### src/rtl/arb_pkg.sv
// Shared types and helpers for the weighted round-robin arbiter.
package arb_pkg;

    typedef enum logic [0:0] {
        ARB_IDLE,
        ARB_GRANT
    } arb_state_e;

    // Ceiling log2, never below 1 so index ports keep a legal width.
    function automatic int unsigned clog2(input int unsigned value);
        int unsigned result;
        result = 0;
        while ((32'd1 << result) < value) begin
            result++;
        end
        return (result == 0) ? 1 : result;
    endfunction

endpackage

### src/rtl/rr_pick.sv
// Combinational round-robin picker: finds the first set request at or after ptr.
module rr_pick
    import arb_pkg::*;
#(
    parameter int unsigned NUM_REQ = 8,
    parameter int unsigned IDX_W   = clog2(NUM_REQ)
) (
    input  logic [NUM_REQ-1:0] req,
    input  logic [IDX_W-1:0]   ptr,
    output logic               found,
    output logic [IDX_W-1:0]   winner
);

    logic [NUM_REQ-1:0] rotated;
    logic [IDX_W-1:0]   offset;
    logic [IDX_W:0]     sum;

    always_comb begin
        // Rotate right by ptr so the highest-priority requester lands at bit 0.
        rotated = NUM_REQ'({req, req} >> ptr);
        found   = |rotated;
        offset  = '0;
        for (int i = NUM_REQ - 1; i >= 0; i--) begin
            if (rotated[i]) begin
                offset = IDX_W'(i);
            end
        end
        sum = {1'b0, ptr} + {1'b0, offset};
        if (sum >= (IDX_W + 1)'(NUM_REQ)) begin
            sum = sum - (IDX_W + 1)'(NUM_REQ);
        end
        winner = sum[IDX_W-1:0];
    end

endmodule

### src/rtl/weighted_rr_arbiter.sv
// N-way round-robin arbiter with per-requester burst credits and zero-bubble handover.
module weighted_rr_arbiter
    import arb_pkg::*;
#(
    parameter int unsigned NUM_REQ  = 8,
    parameter int unsigned WEIGHT_W = 4,
    localparam int unsigned IDX_W   = clog2(NUM_REQ)
) (
    input  logic                        clk,
    input  logic                        rstN,
    input  logic [NUM_REQ-1:0]          req,
    input  logic [NUM_REQ*WEIGHT_W-1:0] weight,
    input  logic                        done,
    output logic [NUM_REQ-1:0]          grant,
    output logic [IDX_W-1:0]            grant_idx,
    output logic                        grant_valid
);

    arb_state_e          state_q, state_d;
    logic [IDX_W-1:0]    ptr_q, ptr_d;
    logic [WEIGHT_W-1:0] credit_q, credit_d;
    logic [NUM_REQ-1:0]  grant_q, grant_d;
    logic [IDX_W-1:0]    idx_q, idx_d;

    logic                found;
    logic [IDX_W-1:0]    winner;
    logic [WEIGHT_W-1:0] win_weight;
    logic                rel;
    logic                load;
    logic                clear;

    // ptr already points past the last winner, so one picker serves both IDLE and release.
    rr_pick #(
        .NUM_REQ (NUM_REQ),
        .IDX_W   (IDX_W)
    ) u_pick (
        .req    (req),
        .ptr    (ptr_q),
        .found  (found),
        .winner (winner)
    );

    assign win_weight = weight[32'(winner) * WEIGHT_W +: WEIGHT_W];

    always_comb begin
        state_d  = state_q;
        ptr_d    = ptr_q;
        credit_d = credit_q;
        grant_d  = grant_q;
        idx_d    = idx_q;
        rel      = 1'b0;
        load     = 1'b0;
        clear    = 1'b0;

        unique case (state_q)
            ARB_IDLE: begin
                load = found;
            end
            ARB_GRANT: begin
                rel = !req[idx_q] || (done && (credit_q == WEIGHT_W'(1)));
                if (rel) begin
                    load  = found;
                    clear = !found;
                end else if (done) begin
                    credit_d = credit_q - WEIGHT_W'(1);
                end
            end
            default: begin
                clear = 1'b1;
            end
        endcase

        if (load) begin
            state_d  = ARB_GRANT;
            grant_d  = NUM_REQ'(1) << winner;
            idx_d    = winner;
            credit_d = (win_weight == '0) ? WEIGHT_W'(1) : win_weight;
            ptr_d    = (winner == IDX_W'(NUM_REQ - 1)) ? '0 : winner + IDX_W'(1);
        end else if (clear) begin
            state_d  = ARB_IDLE;
            grant_d  = '0;
            idx_d    = '0;
            credit_d = '0;
        end
    end

    always_ff @(posedge clk or negedge rstN) begin
        if (!rstN) begin
            state_q  <= ARB_IDLE;
            ptr_q    <= '0;
            credit_q <= '0;
            grant_q  <= '0;
            idx_q    <= '0;
        end else begin
            state_q  <= state_d;
            ptr_q    <= ptr_d;
            credit_q <= credit_d;
            grant_q  <= grant_d;
            idx_q    <= idx_d;
        end
    end

    assign grant       = grant_q;
    assign grant_idx   = idx_q;
    assign grant_valid = (state_q == ARB_GRANT);

endmodule

### config.mk
export PLATFORM = asap7
export DESIGN_NAME = weighted_rr_arbiter
export DESIGN_NICKNAME = d
export VERILOG_FILES = /design/src/rtl/arb_pkg.sv /design/src/rtl/rr_pick.sv /design/src/rtl/weighted_rr_arbiter.sv
export SDC_FILE = /design/constraint.sdc
export NUM_CORES = 1
export LEC_CHECK = 0
export BUFFER_PORTS_ARGS = -buffer_cell BUFx2_ASAP7_75t_R
export CAP_MARGIN = 10
export CORE_UTILIZATION = 35
export CORNER = TC
export CTS_BUF_LIST = BUFx8_ASAP7_75t_R
export DETAILED_ROUTE_END_ITERATION = 6
export PLACE_DENSITY = 0.65
export SYNTH_ARGS = -nofsm -noshare
export SYNTH_HDL_FRONTEND = slang
export SYNTH_SLANG_ARGS = --single-unit
### constraint.sdc
# times in ps, capacitances in fF
create_clock -name clk -period 1673 [get_ports clk]
set_input_delay 334.6 -clock clk [delete_from_list [all_inputs] [get_ports clk]]
set_output_delay 334.6 -clock clk [all_outputs]
set_load 5 [all_outputs]
Word-level counts from Yosys, hierarchy flattened
Index checks and enable logic that the tools add are counted.
Operators by class
  multiply operators: 0
  bitwise operators: 1
  $add $sub $neg: 4
  equality and inequality tests: 3
  order comparisons: 2
  shift-type cells: 3
  reductions and logical operators: 10
  div/mod/pow operators: 0
  multiplexer cells: 28
Operators with widths (number)
  $mux 3: 12
  $shiftx 32x6->4: 1
  $mux 4: 6
  $mux 8: 2
  $shr 16x3->8: 1
  $reduce_or 8->1: 1
  $shl 1x3->8 const A: 1
  $mux 1: 6
  $reduce_bool 3->1: 2
  $add 3x3->4: 1
  $eq 4x1->1 const B: 1
  $ge 4x4->1 const B: 1
  $logic_not 4->1: 1
  $lt 3x4->1 const B: 1
  $sub 4x1->4 const B: 1
  $add 3x1->3 const B: 1
  $bmux 1 s3: 1
  $eq 3x3->1 const B: 1
  $ne 3x3->1 const B: 1
  $reduce_and 3->1: 1
  $sub 3x1->3 const B: 1
  $logic_not 1->1: 2
  $pmux 1 s2: 1
  $reduce_bool 2->1: 1
  other kinds (3): 3
Word-level totals
  memories kept: 0
  register bits: 19
  logic and storage cells: 56
  ROM bits: 0
  memory bits (writable): 0
  bits in latches: 0

Logic depth before layout (Yosys ltp)
Gate-level depths: netlist of the first run.
  depth after elaboration: 16
  depth in mapped cells: 19
  mapped depth without buffers: 16

Modules after synthesis
From an unflattened synthesis of the first run, not the netlist that was laid out.
Second synthesis, totals
  cells, all modules: 290
  area total of the unflattened synthesis: 34.511 sq um
Modules (own cells, without submodules)
  weighted_rr_arbiter: area each 22.001 sq um, cells each 177, seq. area each 7.203 sq um, instances 1
  rr_pick: area each 12.510 sq um, cells each 113, seq. area each 0.000 sq um, instances 1

Least setup slack after synthesis of the first run
OpenSTA, ideal clock, no wires.
  path kind: input to register
  from: input req[3]
  to: register credit_q[0]
  data arrival time: 807.9 ps
  stages on the path: 16
  library setup time: 21.3 ps
  path slack: 843.8 ps
  path through: AND2x4 AO21x1 AND3x1 OR4x1 OR3x1 BUFx3 AO21x1 NAND2x1 FAx1 BUFx2 INVx1 AND4x1 AO221x1 AND4x1 AO221x1 AO221x1
On the way
  cells in the longest elaborated chain, start to end: 16
Ends and longest elaborated chain
  start, declared: RTL line weighted_rr_arbiter.sv:11  | input logic [NUM_REQ-1:0] req,
  $shr 16x3->8: RTL line rr_pick.sv:20  | rotated = NUM_REQ'({req, req} >> ptr);
  $mux 3 (8 in a row): RTL line rr_pick.sv:24  | if (rotated[i]) begin
  $add 3x3->4: RTL line rr_pick.sv:28  | sum = {1'b0, ptr} + {1'b0, offset};
  $ge 4x4->1 or $sub 3x1->3 (tied branches): RTL line rr_pick.sv:29, rr_pick.sv:30
  $mux 3: RTL line rr_pick.sv:29  | if (sum >= (IDX_W + 1)'(NUM_REQ)) begin
  $shiftx 32x6->4: RTL line weighted_rr_arbiter.sv:43  | assign win_weight = weight[32'(winner) * WEIGHT_W +: WEIGHT_W];
  $logic_not 4->1: RTL line weighted_rr_arbiter.sv:77  | credit_d = (win_weight == '0) ? WEIGHT_W'(1) : win_weight;
  $mux 4: RTL line weighted_rr_arbiter.sv:77
  $mux 4: RTL line weighted_rr_arbiter.sv:73  | if (load) begin
  end signal, assigned: RTL line weighted_rr_arbiter.sv:97  | credit_q <= credit_d;
  end, declared: RTL line weighted_rr_arbiter.sv:21  | logic [WEIGHT_W-1:0] credit_q, credit_d;
Several ways; a longest one is shown, not always the timed one. The select of a mux whose other input is x is not followed.
A chain may end at the register's enable or synchronous reset.

Worst setup path after layout of the first run
  from: input req[0]
  to: register credit_q[0]
The elaborated chain is that of the path after synthesis.

==> run summary, run 1 <==
Post-layout minimum cycle time = 839.3 ps
DRT Pass-1 Iters = 4
Synth area leaders = DFFASRHQNx1 17%, NAND2x1 9.0%, AO21x1 8.6%
Commonest cells after routing, fill and taps aside = 54 x BUFx2, 51 x INVx1, 43 x NAND2x1
Worst endpoint data arrival time = 866 ps
WL M2 = 393 um
Clk Latency, worst-skew pair = 45 ps
Starting density of the core = 35.49%
Root buf cell = BUFx8
WS Path Type = in -> reg
Cell type with the highest aggregate area in the netlist = DFFASRHQNx1
Setup Slack @ Placement = 788.3 ps
Detail Route M3 WL = 492 um
Site Rows = 40
Die Area = 166.4 um^2
Clock skew = 1.872 ps
Fin. Hold Viols = 0
Gr ovfl total = 0
Post-Synthesis Cells = 369
Via/cell ratio = 7.170
Post-DP HPWL = 780.5 um
Register bit count reported by yosys = 19
Fillers = 644
Worst hold path type = reg -> reg
CTS tree = built
H-tree levels = 1
Crit share post-route = 50.17%
DRT Wirelength = 1.002 mm
WL per Instance = 1.976 um
Synth cell types = 41
Post-CTS setup buffers = 0
Overall Global Routing Usage = 7.046%
Post-DRT Antenna Nets = 0
Layout Nets = 472
Num ports = 55
Max cap viols = 0
Critical Path End Type = flop
Most common cell after layout, fill and taps aside = BUFx2
Core Area = 117.2 um^2
Post-CTS Hold Buffers = 0
Die Y = 12.90 um
Synth warn = 1
Startpoint types = input port
Outcome = finished clean
Share of the synthesized area in the top cell type = 17.32%
Sequential area share after synthesis = 17.32%
Setup violations, final = 0
Sink Count = 19
Max Fclk = 1.192 GHz
PortBufs = 54
Max_slew headroom = 25.09%
RSZ-0062 raised after global routing = no
Bufs on Longest Clock Path = 2
Synthesized cell area = 41.60 um^2
Final Max Tran Viols = 0
Chip width = 12.90 um
Via Count = 3,635
Top layer in use = M5
CTS clk-pin slew, worst paths = 15 ps
1st-iter DRT viols = 105
Diodes inserted = 0
Total CTS buffers = 3
Share of cells above drive strength 1 = 34.19%
DRC = 0
Resize count post-CTS = 0
M4 wire len = 88 um
Routability Congestion = 0.5118
Pin count of the biggest net entering global routing = 32
Area Overhead vs Synth = 13.95%
Finished Layout Cells = 507
Tightest Pin Transition = 239.7 ps
First-pass GRT wire length = 1.573 mm
Avg Cell Area, Syn = 0.1127 um^2
Critical Path RT = 1700 ps
Placed Instances = 503
Via count of the first global-routing pass = 3,420
Critical Path Fanout Max = 13
Setup ws final = 833.7 ps
Sum Neg Setup Slack = 0 ps
registers in the layout, indices dropped and copies added, names as in the netlist:
signal       cells
credit_q         4
grant            8
grant_idx        3
grant_valid      1
ptr_q            3
cells by family after synthesis:
logic type,synth area share (%)
compound gates,37.57
xor+xnor,2.313
fa+ha+maj,0.4907
buf+inv,10.41
flops,17.32
other cells,0.1052
simple gates,31.79
synthesized netlist by cell type:
cell type	count
TIEHIx1	1
AOI21x1	3
AND2x2	13
AO31x2	1
OR5x1	3
AO221x1	8
AO21x1	41
OAI21x1	6
OR3x1	23
INVx1	51
AOI211x1	3
AO32x1	12
BUFx6f	1
DFFASRHQNx1	19
BUFx12f	2
BUFx2	12
AO211x2	9
FAx1	1
XOR2x2	1
OA211x2	19
AND3x2	1
AOI221x1	1
NAND2x2	1
OR2x2	13
XNOR2x2	5
NAND3x1	1
NAND2x1	43
AO22x1	6
BUFx3	5
NOR3x1	3
AND4x1	14
OAI22x1	2
OR3x2	1
NOR2x1	3
AND3x1	16
AND2x4	1
BUFx4f	1
OR4x1	3
NAND3x2	1
OA221x2	1
OA21x2	18
stage by stage:
step	hold WS, ps	instance area (um^2)	util, %
2_1_floorplan	71.13	42.38	-
3_3_place_gp	68.75	46.82	39.94
3_5_place_dp	69.72	46.82	39.94
4_1_cts	69.51	47.40	40.44
5_1_grt	71.21	47.40	40.44
6_report	68.72	47.40	40.44
critical path: stages:
cell	delay, ps
BUFx2	20
NAND2x1	13
OA21x2	35
NOR3x1	16
OR4x1	46
OR3x1	66
AO21x1	39
NAND2x1	19
FAx1	55
INVx1	59
AND4x1	43
AO221x1	30
AND4x1	33
AO221x1	28
AO221x1	25
routing by layer:
| layer | track usage [%] | vias up |
|---|---|---|
| M4 | 1.323 | 31 |
| M7 | 0 | - |
| M1 | - | 1430 |
| M6 | 0 | 0 |
| M3 | 14.93 | 224 |
| M2 | 16.34 | 1950 |
| M5 | 1.491 | 0 |
worst paths after layout:
check | startpoint | to | slack [ps] | cells after the start
setup / recovery | req[0] | credit_q[0] | 834 | 15
hold / removal | grant[5] | grant[5] | 69 | 2
setup reg to reg | ptr_q[1] | credit_q[0] | 939 | 14
hold reg to reg | grant[5] | grant[5] | 69 | 2
max in group asynchronous | rstN | credit_q[1] | 1353 | 1
min in group asynchronous | rstN | grant[1] | 299 | 1
area by class of cell:
class                   count  area (um^2)  area share (%)
tie cells                  19       0.8311           1.753
flip-flops and latches     19        7.203           15.20
clock buffers               3       0.5249           1.107
repair buffers             57        4.199           8.859
clock inverters             1      0.05832          0.1230
multi-input cells         277        30.02           63.33
well taps                  80        2.333           4.922
inverters                  51        2.231           4.706
Power of run 1 is not shown: default switching activity piles up to over one toggle a cycle in this logic, so the estimate is an artifact.
==> run 2: changes to the inputs <==
clock period = 840 ps   (was 1673 ps; I/O delays follow)
==> run 2 against run 1 <==
Against the previous run: count of clock-buffer cells in the layout unchanged; largest cell class unchanged; non-clock buffer count increased by 2; global-route usage rose by 0.17 points; utilization grew 0.17 points; critical path depth unchanged; hold slack worse by 0.83 ps.
==> run summary, run 2 (same netlist as run 1, synthesis figures left out) <==
Outcome = finished clean
Multi-input gate area = 30.02 um^2 (unchanged)
Slowest stage delay, CP = 120 ps (+54 ps)
Final Max Tran Viols = 0 (unchanged)
Setup violations, final = 0 (unchanged)
Fin. Hold Viols = 0 (unchanged)
Startpoint types = flop
DRC = 0 (unchanged)
Critical Path Source = ptr_q[1]
FF/Latch Area = 7.203 um^2 (unchanged)
WL per Instance = 1.965 um (-0.59%)
Via/cell ratio = 7.183 (+0.18%)
Core Area = 117.2 um^2 (unchanged)
Most common cell after layout, fill and taps aside = BUFx2
Root buf cell = BUFx8
Die Area = 166.4 um^2 (unchanged)
Max reg flops = 8 (unchanged)
Detail Route M3 WL = 484 um (-1.6%)
Layout Nets = 474 (+0.42%)
Post-CTS setup buffers = 0 (unchanged)
CTS tree = built
Cell mode on critical path = AO221x1
CP max-delay cell = DFFASRHQNx1
Starting density of the core = 35.49% (unchanged)
DRT Pass-1 Iters = 4 (unchanged)
Clk Latency, worst-skew pair = 46 ps (about the same)
RSZ-0062 raised after global routing = no
Via count of the first global-routing pass = 3,443 (+0.67%)
Max Fclk = 1.445 GHz
Critical Path RT = 867 ps (-832 ps)
Worst Hold Path EP = grant[2]
1st-iter DRT viols = 115 (+9.5%)
Max_slew headroom = 49.54% (+24 points)
Post-CTS Hold Buffers = 0 (unchanged)
R2r endpoint = credit_q[0]
Post-DRT Antenna Nets = 0 (unchanged)
Worst-case reg-to-reg path depth = 15 (+1)
Clock skew = 2.891 ps (+1.019 ps)
Hold path cells = 2 (unchanged)
Cell Chain, Critical Path = BUFx3 -> NAND2x2 -> OAI21x1 -> AND3x1 -> OR4x1 -> OR3x1 -> AO21x1 -> NAND2x1 -> FAx1 -> INVx1 -> AND4x1 -> AO221x1 -> AND4x1 -> AO221x1 -> AO221x1
Overall Global Routing Usage = 7.214% (+0.17 points)
Final core utilization = 40.61% (+0.17 points)
WL M2 = 398 um (+1.3%)
Site Rows = 40 (unchanged)
Sink Count = 19 (unchanged)
Critical Path Fanout Max = 18 (+5)
PortBufs = 54 (unchanged)
H-tree levels = 1 (unchanged)
Via Count = 3,656 (+0.58%)
First-pass GRT wire length = 1.603 mm (+1.9%)
Num ports = 55 (unchanged)
Crit share post-route = 82.36%
Area Overhead vs Synth = 14.44%
DRT Wirelength = 1.000 mm (-0.20%)
Post-DP HPWL = 790.5 um (+1.3%)
Routability Congestion = 0.5291 (+3.4%)
WS Path Type = reg -> reg
Chip width = 12.90 um (unchanged)
Sum Neg Setup Slack = 0 ps (unchanged)
R2r startpoint = ptr_q[1]
M4 wire len = 84 um (-4.5%)
Total CTS buffers = 3 (unchanged)
Share of cells above drive strength 1 = 34.50% (+0.31 points)
Max cap viols = 0 (unchanged)
Worst endpoint data arrival time = 719 ps (-147 ps)
Bufs on Longest Clock Path = 2 (unchanged)
R2R Setup Slk = 148 ps (-790 ps)
Gr ovfl total = 0 (unchanged)
Diodes inserted = 0 (unchanged)
CTS clk-pin slew, worst paths = 16 ps (about the same)
Post-layout minimum cycle time = 691.8 ps
Resize count post-CTS = 0 (unchanged)
Hold wc startpoint = grant[2]
Commonest cells after routing, fill and taps aside = 54 x BUFx2, 51 x INVx1, 43 x NAND2x1
Worst hold path type = reg -> reg
Die Y = 12.90 um (unchanged)
Fillers = 613 (-4.8%)
Tightest Pin Transition = 161.5 ps (-78.23 ps)
Critical Path End Type = flop
Pin count of the biggest net entering global routing = 30 (-6.3%)
run 2: area by class of cell:
type | count | share of cell area, %
Timing Repair Buffer | 59 | 9.188
Sequential cell | 19 | 15.13
Tie cell | 19 | 1.746
Tap cell | 80 | 4.900
Clock buffer | 3 | 1.103
Clock inverter | 1 | 0.1838
Inverter | 51 | 4.686
Multi-Input combinational cell | 277 | 63.06
run 2: worst max path at each step:
| stage | to | depth (start not counted) | slack (ps) |
|---|---|---|---|
| finish | credit_q[0] | 15 | 148 |
| detailed placement | credit_q[0] | 15 | 129 |
| global route | credit_q[0] | 15 | 124 |
| global placement | credit_q[0] | 15 | 135 |
| floorplan | credit_q[0] | 16 | 177 |
| CTS | credit_q[0] | 15 | 149 |
run 2: critical path: cells and delay by family, from the launching register on:
family                     cells  cell delay, ps
buffers and inverters          2             111
AOI/OAI and AO/OA              5             140
DFF                            1             120
and+or+nand+nor                7             241
adders and majority gates      1              55
run 2: through the flow:
| step | instance area (um^2) | std cells | setup slack (ps) | hold WS (ps) |
|---|---|---|---|---|
| 4_1_cts | 47.60 | 509 | 149.3 | 68.50 |
| 5_1_grt | 47.60 | 509 | 123.9 | 70.49 |
| 6_report | 47.60 | 509 | 148.2 | 67.89 |
| 3_3_place_gp | 46.99 | 505 | 135.3 | 68.44 |
| 2_1_floorplan | 42.38 | 387 | 177.4 | 71.13 |
| 3_5_place_dp | 46.99 | 505 | 129.2 | 68.72 |
run 2: metal layers:
| metal | share of wire [%] | track usage (%) |
|---|---|---|
| M7 | 0 | 0 |
| M6 | 0 | 0 |
| M5 | 3.2 | 1.491 |
| M4 | 8.4 | 1.106 |
| M3 | 48 | 14.64 |
| M2 | 40 | 17.75 |
Power of run 2 is left out for the same reason.
==> run 3: changes to the inputs <==
PLACE_DENSITY = 0.67   (was 0.65)
clock period = 595 ps   (was 840 ps; I/O delays follow)
==> run 3 against run 2 <==
Against the previous run: critical path depth is 3 higher; via count is 2.1% higher; sequential share of layout area is 0.65 points lower; non-clock buffer count is 24 higher; critical endpoint unchanged.
==> run summary, run 3 (same netlist as run 1, synthesis figures left out) <==
Post-DRT Antenna Nets = 0 (unchanged)
Setup violations, final = 0 (unchanged)
Via count of the first global-routing pass = 3,505 (+1.8%)
Share of cells above drive strength 1 = 37.97% (+3.5 points)
Outcome = finished clean
Most common cell after layout, fill and taps aside = BUFx2
CTS tree = built
Hold slack = 67.67 ps (-0.2161 ps)
Die Area = 166.4 um^2 (unchanged)
Fin. Hold Viols = 0 (unchanged)
Post-CTS setup buffers = 0 (unchanged)
Setup Slack @ Placement = -8.073 ps (-137.3 ps)
Setup ws final = 18.65 ps (-129.5 ps)
WS Path Type = reg -> reg
DRC = 0 (unchanged)
Tightest Pin Transition = 92.98 ps (-68.49 ps)
CP endpoint = credit_q[0]
First-pass GRT wire length = 1.599 mm (-0.25%)
Post-DP HPWL = 814.7 um (+3.1%)
Core Area = 117.2 um^2 (unchanged)
Root buf cell = BUFx8
Site Rows = 40 (unchanged)
Resize count post-CTS = 0 (unchanged)
Crit share post-route = 96.87% (+15 points)
Clk Latency, worst-skew pair = 44 ps (-2 ps)
Hold path cells = 2 (unchanged)
Bufs on Longest Clock Path = 2 (unchanged)
Worst-case reg-to-reg path depth = 18 (+3)
Pin count of the biggest net entering global routing = 30 (unchanged)
Finished Layout Cells = 533 (+4.7%)
R2R Setup Slk = 19 ps (-130 ps)
Layout Nets = 498 (+5.1%)
Chip width = 12.90 um (unchanged)
Sink Count = 19 (unchanged)
PortBufs = 54 (unchanged)
H-tree levels = 1 (unchanged)
DRT Wirelength = 995 um (-0.50%)
Routability Congestion = 0.5439 (+2.8%)
Critical Path Source = ptr_q[1]
Diodes inserted = 0 (unchanged)
Post-CTS Hold Buffers = 0 (unchanged)
Post-layout minimum cycle time = 576.3 ps (-115.5 ps)
Worst hold path type = reg -> reg
Critical Path RT = 634 ps (-233 ps)
R2r endpoint = credit_q[0]
Starting density of the core = 35.49% (unchanged)
Max cap viols = 0 (unchanged)
Max reg flops = 8 (unchanged)
Via/cell ratio = 7.004 (-2.5%)
Clock skew = 1.678 ps (-1.213 ps)
R2r startpoint = ptr_q[1]
Total CTS buffers = 3 (unchanged)
Final Max Tran Viols = 0 (unchanged)
Num ports = 55 (unchanged)
Placed Instances = 528 (+4.6%)
Die Y = 12.90 um (unchanged)
Critical Path End Type = flop
Worst endpoint data arrival time = 615 ps (-104 ps)
1st-iter DRT viols = 132 (+15%)
DRT Pass-1 Iters = 4 (unchanged)
Max_slew headroom = 70.94% (+21 points)
Critical Path Fanout Max = 29 (+11)
Commonest cells after routing, fill and taps aside = 54 x BUFx2, 51 x INVx1, 43 x NAND2x1
CTS clk-pin slew, worst paths = 15 ps (-2 ps)
Gr ovfl total = 0 (unchanged)
Via Count = 3,733 (+2.1%)
Area Overhead vs Synth = 19.59%
Max Fclk = 1.735 GHz (+20%)
WL per Instance = 1.867 um (-5.0%)
Overall Global Routing Usage = 7.075% (-0.14 points)
Startpoint types = flop
[run 3: cell types whose count changed in the layout (fill, tap and decap cells not counted)]
cell    delta
BUFx6f     +1
INVx3      +1
INVx4      -1
BUFx3     +23
[run 3: through the flow]
step	setup TNS, ps	util (%)	instance area, um^2
6_report	0	42.44	49.75
5_1_grt	-0.8726	42.44	49.75
4_1_cts	0	42.36	49.66
3_5_place_dp	-8.073	41.88	49.09
3_3_place_gp	-1.366	41.88	49.09
2_1_floorplan	0	-	42.50
[run 3: cell type report]
cell class                 count  area, um^2
clock buffer                   3      0.5249
timing repair buffer          83       6.532
multi-input combinational    277       30.02
fill                         611       67.48
tap                           80       2.333
clock inverter                 1     0.04374
sequential                    19       7.203
tie                           19      0.8311
inverter                      51       2.260
[run 3: worst min path at each step]
stage,from,endpoint,slack [ps]
4_1_cts,grant[0],grant[0],68
3_5_place_dp,grant[0],grant[0],68
5_1_grt,grant[0],grant[0],69
2_1_floorplan,credit_q[3],credit_q[3],71
3_3_place_gp,grant[2],grant[2],68
6_report,grant[0],grant[0],68
[run 3: worst max-delay path, cell delays in order (launching register included)]
cell         delay, ps
DFFASRHQNx1         60
BUFx6f              34
INVx1               27
AO21x1              25
BUFx3               20
NOR3x1              10
OR4x1               38
OR3x1               35
AO21x1              25
NAND2x1             16
FAx1                53
BUFx3               38
INVx3               21
NAND2x1             11
AO32x1              29
OA211x2             37
AO21x1              26
AO221x1             31
AO221x1             28
[run 3: layer usage]
| layer | global-route usage (%) | share of wire (%) | routed length [um] | vias up |
|---|---|---|---|---|
| M1 | - | - | - | 1482 |
| M2 | 16.85 | 39 | 387 | 2003 |
| M3 | 14.95 | 50 | 493 | 224 |
| M4 | 1.227 | 9.2 | 92 | 24 |
| M5 | 1.143 | 2.2 | 22 | 0 |
| M6 | 0 | 0 | 0 | 0 |
| M7 | 0 | 0 | 0 | - |
Power of run 3 is left out for the same reason.
